`config.mk`:
```
export PLATFORM = asap7
export DESIGN_NAME = ram8
export DESIGN_NICKNAME = d
export VERILOG_FILES = /design/src/rtl/ram8.sv
export SDC_FILE = /design/constraint.sdc
export NUM_CORES = 1
export LEC_CHECK = 0
export BUFFER_PORTS_ARGS = -buffer_cell BUFx2_ASAP7_75t_R
export CAP_MARGIN = 20
export CORE_MARGIN = 1
export CORE_UTILIZATION = 60
export CORNER = TC
export CTS_CLUSTER_SIZE = 20
export DETAILED_ROUTE_END_ITERATION = 12
export GPL_TIMING_DRIVEN = 0
export PLACE_DENSITY_LB_ADDON = 0.12
export SLEW_MARGIN = 15
export SYNTH_ARGS = -nofsm -noshare
export SYNTH_HDL_FRONTEND = slang
export SYNTH_SLANG_ARGS = --single-unit
```
`constraint.sdc`:
```
# times in ps, capacitances in fF
create_clock -name clk -period 627 [get_ports clk]
set_input_delay 156.75 -clock clk [delete_from_list [all_inputs] [get_ports clk]]
set_output_delay 156.75 -clock clk [all_outputs]
set_load 1 [all_outputs]
```
`src/rtl/ram8.sv`:
```
// ram8: eight-word register file with a 1-to-8 load decode and a sequenced
// clear sweep (one word per cycle, busy flag while sweeping).
// Optional build macro: RAM8_BYPASS_EN (write-through of `in` to `out` on an
// accepted load cycle).

// One storage word: loads d on the rising edge when we is high.
module ram8_word #(
    parameter int WIDTH = 16
) (
    input  logic             clk,
    input  logic             rst_n,
    input  logic             we,
    input  logic [WIDTH-1:0] d,
    output logic [WIDTH-1:0] q
);

    // Word register, cleared asynchronously, otherwise written on we.
    always_ff @(posedge clk or negedge rst_n) begin
        if (!rst_n)  q <= '0;
        else if (we) q <= d;
    end

endmodule

module ram8 #(
    parameter int WIDTH = 16
) (
    input  logic             clk,
    input  logic             rst_n,
    input  logic [WIDTH-1:0] in,
    input  logic [2:0]       address,
    input  logic             load,
    input  logic             clr,
    output logic [WIDTH-1:0] out,
    output logic             busy
);

    localparam int WORDS = 8;

    typedef enum logic {IDLE, CLEAR} state_t;

    // One write request shared by all words: per-word enables plus the data.
    typedef struct packed {
        logic [WORDS-1:0] en;
        logic [WIDTH-1:0] data;
    } wr_req_t;

    state_t                      state;
    logic [2:0]                  ptr;
    logic [WORDS-1:0]            addr_onehot;
    logic [WORDS-1:0]            load_line;
    logic [WORDS-1:0]            clear_line;
    wr_req_t                     wr_req;
    logic [WORDS-1:0][WIDTH-1:0] mem;
    logic [WIDTH-1:0]            rd_data;

    // Load demux: a user write is only accepted in IDLE and loses to clr.
    always_comb begin
        addr_onehot = '0;
        addr_onehot[address] = 1'b1;
        load_line = '0;
        if (load && (state == IDLE) && !clr)
            load_line = addr_onehot;
    end

    // Sweep decode: exactly the word under the pointer is zeroed while in CLEAR.
    always_comb begin
        clear_line = '0;
        if (state == CLEAR)
            clear_line[ptr] = 1'b1;
    end

    // Merge user writes and sweep writes; they are mutually exclusive by state.
    always_comb begin
        wr_req.en   = load_line | clear_line;
        wr_req.data = (state == CLEAR) ? '0 : in;
    end

    genvar gi;
    generate
        for (gi = 0; gi < WORDS; gi++) begin : g_word
            ram8_word #(.WIDTH(WIDTH)) u_word (
                .clk   (clk),
                .rst_n (rst_n),
                .we    (wr_req.en[gi]),
                .d     (wr_req.data),
                .q     (mem[gi])
            );
        end
    endgenerate

    // Clear-sweep FSM; busy is registered alongside the state so it mirrors CLEAR.
    always_ff @(posedge clk or negedge rst_n) begin
        if (!rst_n) begin
            state <= IDLE;
            ptr   <= '0;
            busy  <= 1'b0;
        end else begin
            case (state)
                IDLE: begin
                    if (clr) begin
                        state <= CLEAR;
                        ptr   <= '0;
                        busy  <= 1'b1;
                    end
                end
                CLEAR: begin
                    // The edge that zeroes word 7 ends the sweep; ptr wraps to 0.
                    ptr <= ptr + 3'd1;
                    if (ptr == 3'd7) begin
                        state <= IDLE;
                        busy  <= 1'b0;
                    end
                end
                default: begin
                    state <= IDLE;
                    ptr   <= '0;
                    busy  <= 1'b0;
                end
            endcase
        end
    end

    // Combinational read, no latency.
    always_comb begin
        rd_data = mem[address];
    end

`ifdef RAM8_BYPASS_EN
    // Write-through: an accepted load shows its data in the same cycle.
    // load_line is already zero during CLEAR, so the sweep never bypasses.
    always_comb begin
        out = load_line[address] ? in : rd_data;
    end
`else
    // Plain read: a write becomes visible only after the clock edge.
    always_comb begin
        out = rd_data;
    end
`endif

endmodule

```
==> results_dict.tcl, run 1 <==
set metrics [dict create \
    die_y_um 15.6 \
    finalMaxSlewViolations 0 \
    initialDrtViolationCount 217 \
    critPathLaunchType "input port" \
    num-nets-final 989 \
    grt_util_all_layers_pct 13.2 \
    async_reset_ff_share_pct 100 \
    p_comb_share_pct 35.9 \
    dieWidth_um 15.6 \
    fin_hold_ws_ps 67.9 \
    dieArea_um2 245 \
    final-hold-violation-count 0 \
    r2r_slack_ps 327 \
    pwr-share-seq_pct 32.7 \
    setup_violations 0 \
    avgSynthCellArea_um2 0.144 \
    crit_path_end_kind "primary output" \
    cts_resized 0 \
    first_pass_iters 4 \
    io_buffers 37 \
    syn_to_final_growth_pct 15.7 \
    path_clk_slew_ps 14 \
    layout_common_cells "DFFASRHQNx1 (133), TIEHIx1 (133), OAI21x1 (82)" \
    gp_congestion 0.602 \
    synth_area_um2 112 \
    synth_ff_type "DFFASRHQNx1" \
    rsz0062_at_grt "no" \
    fin_worst_skew_ps 4.49 \
    fin_crit_sh_pct 86.4 \
    drc 0 \
    yosys_warnings 1 \
    cap_violations 0 \
    hold_path.class "reg -> reg" \
    clockPowerShare_pct 31.4 \
    via_per_inst 7.62 \
    dp_hpwl_um 2020 \
    io_pins 40 \
    synth-seq-cells 133 \
    clk_path_buf_depth 2 \
    busiest_layer "M2" \
    root_buffer "BUFx4" \
    crit_required_ps 470 \
    powerDensity_mw_per_mm2 6190 \
    final_antenna_net_count 0 \
    setup_tns_ps 0 \
    design.core.area_um2 184 \
    period_minus_slack_ps 542 \
    cts_setup_buffers 0 \
    drive_above_1_share_pct 29.2 \
    wl_um 2620 \
    worst-setup-path-type "in -> out" \
    multi_input_area_um2 51.7 \
    worstSkewPairLatency_ps 84 \
    internal_power_uw 499 \
    fin_util_pct 70.3 \
    cp_max_fo 10 \
    cts_tree "done" \
    synth_cell_type_count 39 \
    grt_use_m4_pct 3.69 \
    register_area_um2 50.4 \
    wl_per_cell_um 2.43 \
    slew_headroom_pct 74.8 \
    grt_max_degree 47 \
    grt_pass1_wl_um 4030 \
    nFillCells 962 \
    vias 8224 \
    fp-row-count 50 \
    initial_utilization_pct 60.8 \
    syn_inst 775 \
    ir_drop_mv 2.62 \
    cts.sinks 133 \
    grt_pass1_vias 7513 \
    numCtsBuffers 17 \
    power.leakage_nw 105 \
    worst_pin_slew_ps 80.6 \
    switching_power_uw 301 \
    status "complete, no violations" \
    arrival_ps 385 \
    antenna_cells 0 \
    m2_usage_pct 30.9 \
    timing.fmax_mhz 1850 \
    cts_hold_repair.buffers 0 \
    m3_usage_pct 27.4 \
    ys_seq_area_share_pct 45.2 \
    sw_frac_of_total_pct 37.6 \
    gr-total-overflow 0 \
    htreeDepth 4 \
]
-- kinds of logic (layout without fill, tap and decap cells) --
family	count (synthesis)	after routing	share of synthesized area (%)
AND/OR/NAND/NOR	282	282	23.4
other	1	133	0.0392
flip-flops	133	133	45.2
XOR/XNOR	2	2	0.287
AO/OA/AOI/OAI	230	230	22.7
buffers and inverters	127	199	8.47
-- worst paths after layout --
path / startpoint / cells past startpoint / to
worst max-delay path: address[1] / 7 / out[0]
worst min-delay path: g_word[0].u_word.q[14] / 2 / g_word[0].u_word.q[14]
worst max register to register: state / 5 / g_word[7].u_word.q[9]
worst min register to register: g_word[0].u_word.q[14] / 2 / g_word[0].u_word.q[14]
max in group asynchronous: rst_n / 3 / g_word[2].u_word.q[5]
min in group asynchronous: rst_n / 1 / g_word[5].u_word.q[11]
-- sequential cells by signal (all words and copies together) (netlist names) --
signal,cells
g_word.u_word.q,128
state,1
ptr,3
busy,1
-- metrics by stage --
step	instance area [um2]	instances	setup WS, ps	power, mW
floorplan	117	907	162	0.494
global placement	123	1044	93.3	0.540
detailed placement	124	1047	92.2	0.548
CTS	129	1079	92.2	0.798
global route	129	1079	83.2	0.822
finish	129	1079	85.0	0.800
-- power groups by stage --
stage / Sequential, mW / Clock, mW / Combinational [mW]
2_1_floorplan: 0.259 / 0 / 0.235
3_3_place_gp: 0.263 / 0 / 0.277
3_5_place_dp: 0.264 / 0 / 0.284
4_1_cts: 0.261 / 0.252 / 0.285
5_1_grt: 0.263 / 0.261 / 0.298
6_report: 0.261 / 0.251 / 0.287
-- cell usage after synthesis, types with 17 or more instances --
master	instances	share of area, %
DFFASRHQNx1	133	45
OAI21x1	82	8.6
NAND2x1	72	5.6
INVx1	58	2.3
AND3x1	55	4.3
OA211x2	51	5.3
OR3x1	51	4.0
NOR2x1	39	3.1
AO21x1	38	3.0
OA21x2	33	3.0
AND2x2	26	2.0
BUFx2	24	1.6
BUFx3	22	1.7
OR4x1	17	1.6
-- critical path, stage by stage --
cell	delay (ps)
BUFx2	29
INVx4	21
AND2x2	33
BUFx2	36
OA211x2	46
OR4x1	37
BUFx2	22
-- cell type report --
type	count	area share, %
Timing Repair Buffer	40	2.94
Inverter	63	2.25
Tap cell	100	2.26
Clock inverter	6	0.361
Buffer	64	5.08
Clock buffer	26	3.58
Multi-Input combinational cell	514	40.0
Tie cell	133	4.50
Sequential cell	133	39.0
-- per-layer routing --
| layer | wire length [um] | vias to the layer above |
|---|---|---|
| M7 | 0 | - |
| M6 | 3 | 0 |
| M5 | 48 | 4 |
| M4 | 371 | 54 |
| M3 | 1330 | 686 |
| M2 | 862 | 4561 |
| M1 | - | 2919 |
No activity file was read; power rests on OpenSTA's default activity.
==> run 2, diff against run 1 <==
--- a/config.mk
+++ b/config.mk
@@ -8,9 +8,8 @@
 export BUFFER_PORTS_ARGS = -buffer_cell BUFx2_ASAP7_75t_R
 export CAP_MARGIN = 20
 export CORE_MARGIN = 1
-export CORE_UTILIZATION = 60
+export CORE_UTILIZATION = 45
 export CORNER = TC
-export CTS_CLUSTER_SIZE = 20
 export DETAILED_ROUTE_END_ITERATION = 12
 export GPL_TIMING_DRIVEN = 0
 export PLACE_DENSITY_LB_ADDON = 0.12
==> run 2 against run 1 <==
  * Largest power group unchanged
  * Total power fell by 0.32%
  * Maximum frequency shrank 0.28%
  * Clock skew is 0.14 ps lower
  * Clock power hardly changed
  * First-iteration DRC count is 34% lower
  * Wire length increased by 6.5%
  * Global-route usage shrank 2.6 points
  * Setup slack worse by 1.5 ps
  * Cell count up 1.4%
==> results_dict.tcl, run 2 (synthesized netlist as in run 1, its figures left out) <==
set metrics [dict create \
    multi_input_area_um2 51.7 \
    worstSkewPairLatency_ps 83 \
    setup_violations 0 \
    register_area_um2 50.4 \
    crit_required_ps 470 \
    crit_path_max_incr_delay_ps 46 \
    arrival_ps 387 \
    drc 0 \
    vias 8200 \
    htreeDepth 4 \
    ir_drop_mv 1.90 \
    path_clk_slew_ps 17 \
    design.core.area_um2 246 \
    fin_crit_sh_pct 86.7 \
    clk_path_buf_depth 2 \
    worst-setup-path-type "in -> out" \
    period_minus_slack_ps 544 \
    critPathLaunchType "input port" \
    cap_violations 0 \
    crit_top_cell "BUFx2" \
    layout_common_cells "DFFASRHQNx1 (133), TIEHIx1 (133), OAI21x1 (82)" \
    antenna_cells 0 \
    dieWidth_um 17.8 \
    fin_worst_skew_ps 4.35 \
    finalMaxSlewViolations 0 \
    cts.sinks 133 \
    drive_above_1_share_pct 29.1 \
    gr-total-overflow 0 \
    root_buffer "BUFx4" \
    dp_hpwl_um 2100 \
    slew_headroom_pct 62.7 \
    slowest_stage "OA211x2" \
    final-hold-violation-count 0 \
    crit_path_end_kind "primary output" \
    top_register "g_word.u_word.q" \
    nFillCells 1377 \
    cts_resized 0 \
    die_y_um 17.8 \
    grt_pass1_vias 7208 \
    worst_pin_slew_ps 119 \
    setup_tns_ps 0 \
    cts_tree "done" \
    wl_per_cell_um 2.55 \
    cts_hold_repair.buffers 0 \
    numCtsBuffers 17 \
    rsz0062_at_grt "no" \
    via_per_inst 7.50 \
    first_pass_iters 4 \
    reg_top3 "g_word.u_word.q: 128 flops, ptr: 3 flops" \
    cp_max_fo 10 \
    gp_congestion 0.564 \
    grt_max_degree 49 \
    status "complete, no violations" \
    power_uw 797 \
    io_pins 40 \
    io_buffers 37 \
    hold_path.class "reg -> reg" \
    grt_util_all_layers_pct 10.6 \
    initialDrtViolationCount 144 \
    critical_path.cell_chain "BUFx2 > INVx4 > AND2x2 > BUFx2 > OA211x2 > OR4x1 > BUFx2" \
    timing.fmax_mhz 1840 \
    powerDensity_mw_per_mm2 6120 \
    num-nets-final 988 \
    largest_register_ff_count 128 \
    power.leakage_nw 104 \
    wl_um 2790 \
    fp-row-count 58 \
    critPathTopFamily "buffers and inverters" \
    final_antenna_net_count 0 \
    grt_pass1_wl_um 4160 \
    initial_utilization_pct 45.4 \
    critical_path_buf_inv_count 4 \
    dieArea_um2 315 \
    syn_to_final_growth_pct 16.6 \
    cts_setup_buffers 0 \
]
==> run 2: cell types whose count changed in the layout (fill, tap and decap cells not counted), sizes merged <==
cell	before	now
BUF	130	121
CKINVDC	0	4
INV	69	73
==> run 2: layout make-up <==
cell class              instances  area share, %
multi-input cells             514           39.7
flip-flops and latches        133           38.7
plain buffers                  64           5.04
tie cells                     133           4.47
repair buffers                 39           2.78
clock buffers                  18           2.64
well taps                     116           2.60
inverters                      63           2.23
clock inverters                14           1.76
==> run 2: worst paths after layout <==
path                                        from                     end  slack [ps]  depth (start not counted)
hold reg to reg            g_word[3].u_word.q[5]   g_word[3].u_word.q[5]          67                          2
max in group asynchronous                  rst_n  g_word[0].u_word.q[14]         448                          2
setup reg to reg                           state  g_word[7].u_word.q[12]         327                          5
min in group asynchronous                  rst_n   g_word[4].u_word.q[4]          76                          1
setup / recovery                      address[1]                  out[7]          83                          7
hold / removal             g_word[3].u_word.q[5]   g_word[3].u_word.q[5]          67                          2
==> run 2: power breakdown <==
part           internal, mW  leakage (nW)  total, mW  switching (mW)
clock                 0.127          6.90      0.248           0.122
combinational         0.123          78.2      0.288           0.164
sequential            0.223          19.1      0.261          0.0379
==> run 2: per-layer routing <==
layer  vias up  GRT usage [%]  routed length, um
M5           0           2.03                 40
M3         502           21.3               1380
M4          45           2.02                233
M1        2917              -                  -
M7           -              0                  0
M2        4736           26.7               1130
M6           0              0                  0
==> run 2: per-stage QoR <==
stage / worst slack (ps) / util [%] / hold slack [ps] / instances / area, um2
3_5_place_dp: 83.5 / 50.6 / 67.4 / 1062 / 124
4_1_cts: 83.5 / 52.9 / 67.4 / 1094 / 130
5_1_grt: 77.2 / 52.9 / 68.8 / 1094 / 130
2_1_floorplan: 162 / - / 64.8 / 907 / 117
6_report: 83.5 / 52.9 / 67.0 / 1094 / 130
3_3_place_gp: 83.8 / 50.2 / 67.3 / 1060 / 124
==> run 2: tightest hold or removal path, cell delays in order, from the launching register on <==
cell         delay [ps]
DFFASRHQNx1          56
OR3x1                19
OAI21x1               8
==> run 3, diff against run 2 <==
--- a/config.mk
+++ b/config.mk
@@ -7,7 +7,8 @@
 export LEC_CHECK = 0
 export BUFFER_PORTS_ARGS = -buffer_cell BUFx2_ASAP7_75t_R
 export CAP_MARGIN = 20
-export CORE_MARGIN = 1
+export CELL_PAD_IN_SITES_DETAIL_PLACEMENT = 1
+export CELL_PAD_IN_SITES_GLOBAL_PLACEMENT = 1
 export CORE_UTILIZATION = 45
 export CORNER = TC
 export DETAILED_ROUTE_END_ITERATION = 12
==> run 3 against run 2 <==
  * Cell area down 0.30%
  * Combinational power about the same
  * Worst hold slack better by 0.095 ps
  * Wire length up 4.1%
  * Largest power group unchanged
==> results_dict.tcl, run 3 (synthesized netlist as in run 1, its figures left out) <==
set metrics [dict create \
    grt_pass1_wl_um 4380 \
    clk_path_buf_depth 2 \
    cts_hold_repair.buffers 0 \
    die_y_um 17.8 \
    cts.sinks 133 \
    cts_resized 0 \
    num-nets-final 988 \
    gp_congestion 0.575 \
    switching_power_uw 321 \
    grt_util_all_layers_pct 11.2 \
    drc 0 \
    drive_above_1_share_pct 29.1 \
    ir_drop_mv 2.12 \
    fin_area_um2 130 \
    first_pass_iters 6 \
    grt_max_degree 61 \
    fin_worst_skew_ps 8.18 \
    dieArea_um2 315 \
    wl_per_cell_um 2.65 \
    pwr-share-seq_pct 32.6 \
    antenna_cells 0 \
    syn_to_final_growth_pct 16.2 \
    cp_max_fo 10 \
    worst-setup-path-type "in -> out" \
    grt_pass1_vias 7418 \
    io_buffers 37 \
    sw_frac_of_total_pct 40.0 \
    reg_top3 "g_word.u_word.q: 128 flops, ptr: 3 flops" \
    timing.fmax_mhz 1820 \
    final_antenna_net_count 0 \
    largest_register_ff_count 128 \
    top_register "g_word.u_word.q" \
    via_per_inst 7.49 \
    htreeDepth 4 \
    layout_common_cells "DFFASRHQNx1 (133), TIEHIx1 (133), OAI21x1 (82)" \
    vias 8185 \
    final_cells 1093 \
    initialDrtViolationCount 169 \
    fin_crit_sh_pct 87.8 \
    slew_headroom_pct 68.0 \
    dp_cells 1062 \
    crit_path_end_kind "primary output" \
    dieWidth_um 17.8 \
    status "complete, no violations" \
    fp-row-count 58 \
    setup_tns_ps 0 \
    powerDensity_mw_per_mm2 6190 \
    cts_tree "done" \
    hold_depth 2 \
    internal_power_uw 481 \
    period_minus_slack_ps 551 \
    rsz0062_at_grt "no" \
    worst_pin_slew_ps 103 \
    cap_violations 0 \
    arrival_ps 394 \
    cts_setup_buffers 0 \
    dp_hpwl_um 2180 \
    initial_utilization_pct 45.4 \
    hold_path.class "reg -> reg" \
    setup_violations 0 \
    dpl_cell_area_um2 124 \
    p_comb_share_pct 36.1 \
    io_pins 40 \
    worstRegToRegCells 5 \
    wl_um 2900 \
    finalMaxSlewViolations 0 \
    path_clk_slew_ps 16 \
    power.leakage_nw 104 \
    root_buffer "BUFx4" \
    final-hold-violation-count 0 \
    numCtsBuffers 17 \
    r2r_slack_ps 325 \
    critPathLaunchType "input port" \
    design.core.area_um2 246 \
    gr-total-overflow 0 \
    crit_required_ps 470 \
    worstSkewPairLatency_ps 87 \
    nFillCells 1672 \
    clockPowerShare_pct 31.3 \
]
run 3: cell type report:
cell class	instances	area (um2)	share of cell area, %
Tie cell	133	5.82	4.48
Inverter	63	2.90	2.24
Tap cell	116	3.38	2.61
Sequential cell	133	50.4	38.9
Timing Repair Buffer	39	3.62	2.79
Clock inverter	12	1.56	1.20
Buffer	64	6.56	5.06
Multi-Input combinational cell	514	51.7	39.9
Clock buffer	19	3.78	2.91
run 3: metal layers:
| layer | wire [um] | share of wire, % | track usage, % | vias to the layer above |
|---|---|---|---|---|
| M7 | 0 | 0 | 0 | - |
| M6 | 0 | 0 | 0 | 0 |
| M5 | 42 | 1.4 | 1.80 | 0 |
| M4 | 196 | 6.8 | 2.23 | 53 |
| M3 | 1460 | 50 | 22.9 | 419 |
| M2 | 1200 | 41 | 27.9 | 4797 |
| M1 | - | - | - | 2916 |
run 3: power groups by stage:
| stage | Clock [mW] | Sequential (mW) | Combinational, mW |
|---|---|---|---|
| after detailed placement | 0 | 0.264 | 0.289 |
| after CTS | 0.253 | 0.261 | 0.289 |
| after floorplan | 0 | 0.259 | 0.235 |
| after global routing | 0.262 | 0.264 | 0.303 |
| final | 0.251 | 0.262 | 0.290 |
| after global placement | 0 | 0.265 | 0.284 |
run 3: stage by stage:
step / utilization, % / hold WS [ps] / power, mW / worst slack [ps]
after floorplan: - / 64.8 / 0.494 / 162
after global placement: 50.2 / 67.4 / 0.549 / 76.0
after detailed placement: 50.6 / 67.6 / 0.553 / 77.0
after CTS: 52.7 / 67.7 / 0.804 / 76.5
after global routing: 52.7 / 65.5 / 0.828 / 69.9
final: 52.7 / 67.1 / 0.803 / 76.2
run 3: worst max-delay path: stages:
cell     delay, ps
BUFx2           29
INVx4           21
AND2x2          34
BUFx2           40
OA211x2         48
OR4x1           37
BUFx2           22
run 3: path summary, 6_finish.rpt:
| path | start | endpoint |
|---|---|---|
| max | address[1] | out[7] |
| min | g_word[3].u_word.q[7] | g_word[3].u_word.q[7] |
| max reg2reg | state | g_word[7].u_word.q[11] |
| min reg2reg | g_word[3].u_word.q[7] | g_word[3].u_word.q[7] |
| max in group asynchronous | rst_n | g_word[0].u_word.q[14] |
| min in group asynchronous | rst_n | g_word[4].u_word.q[4] |
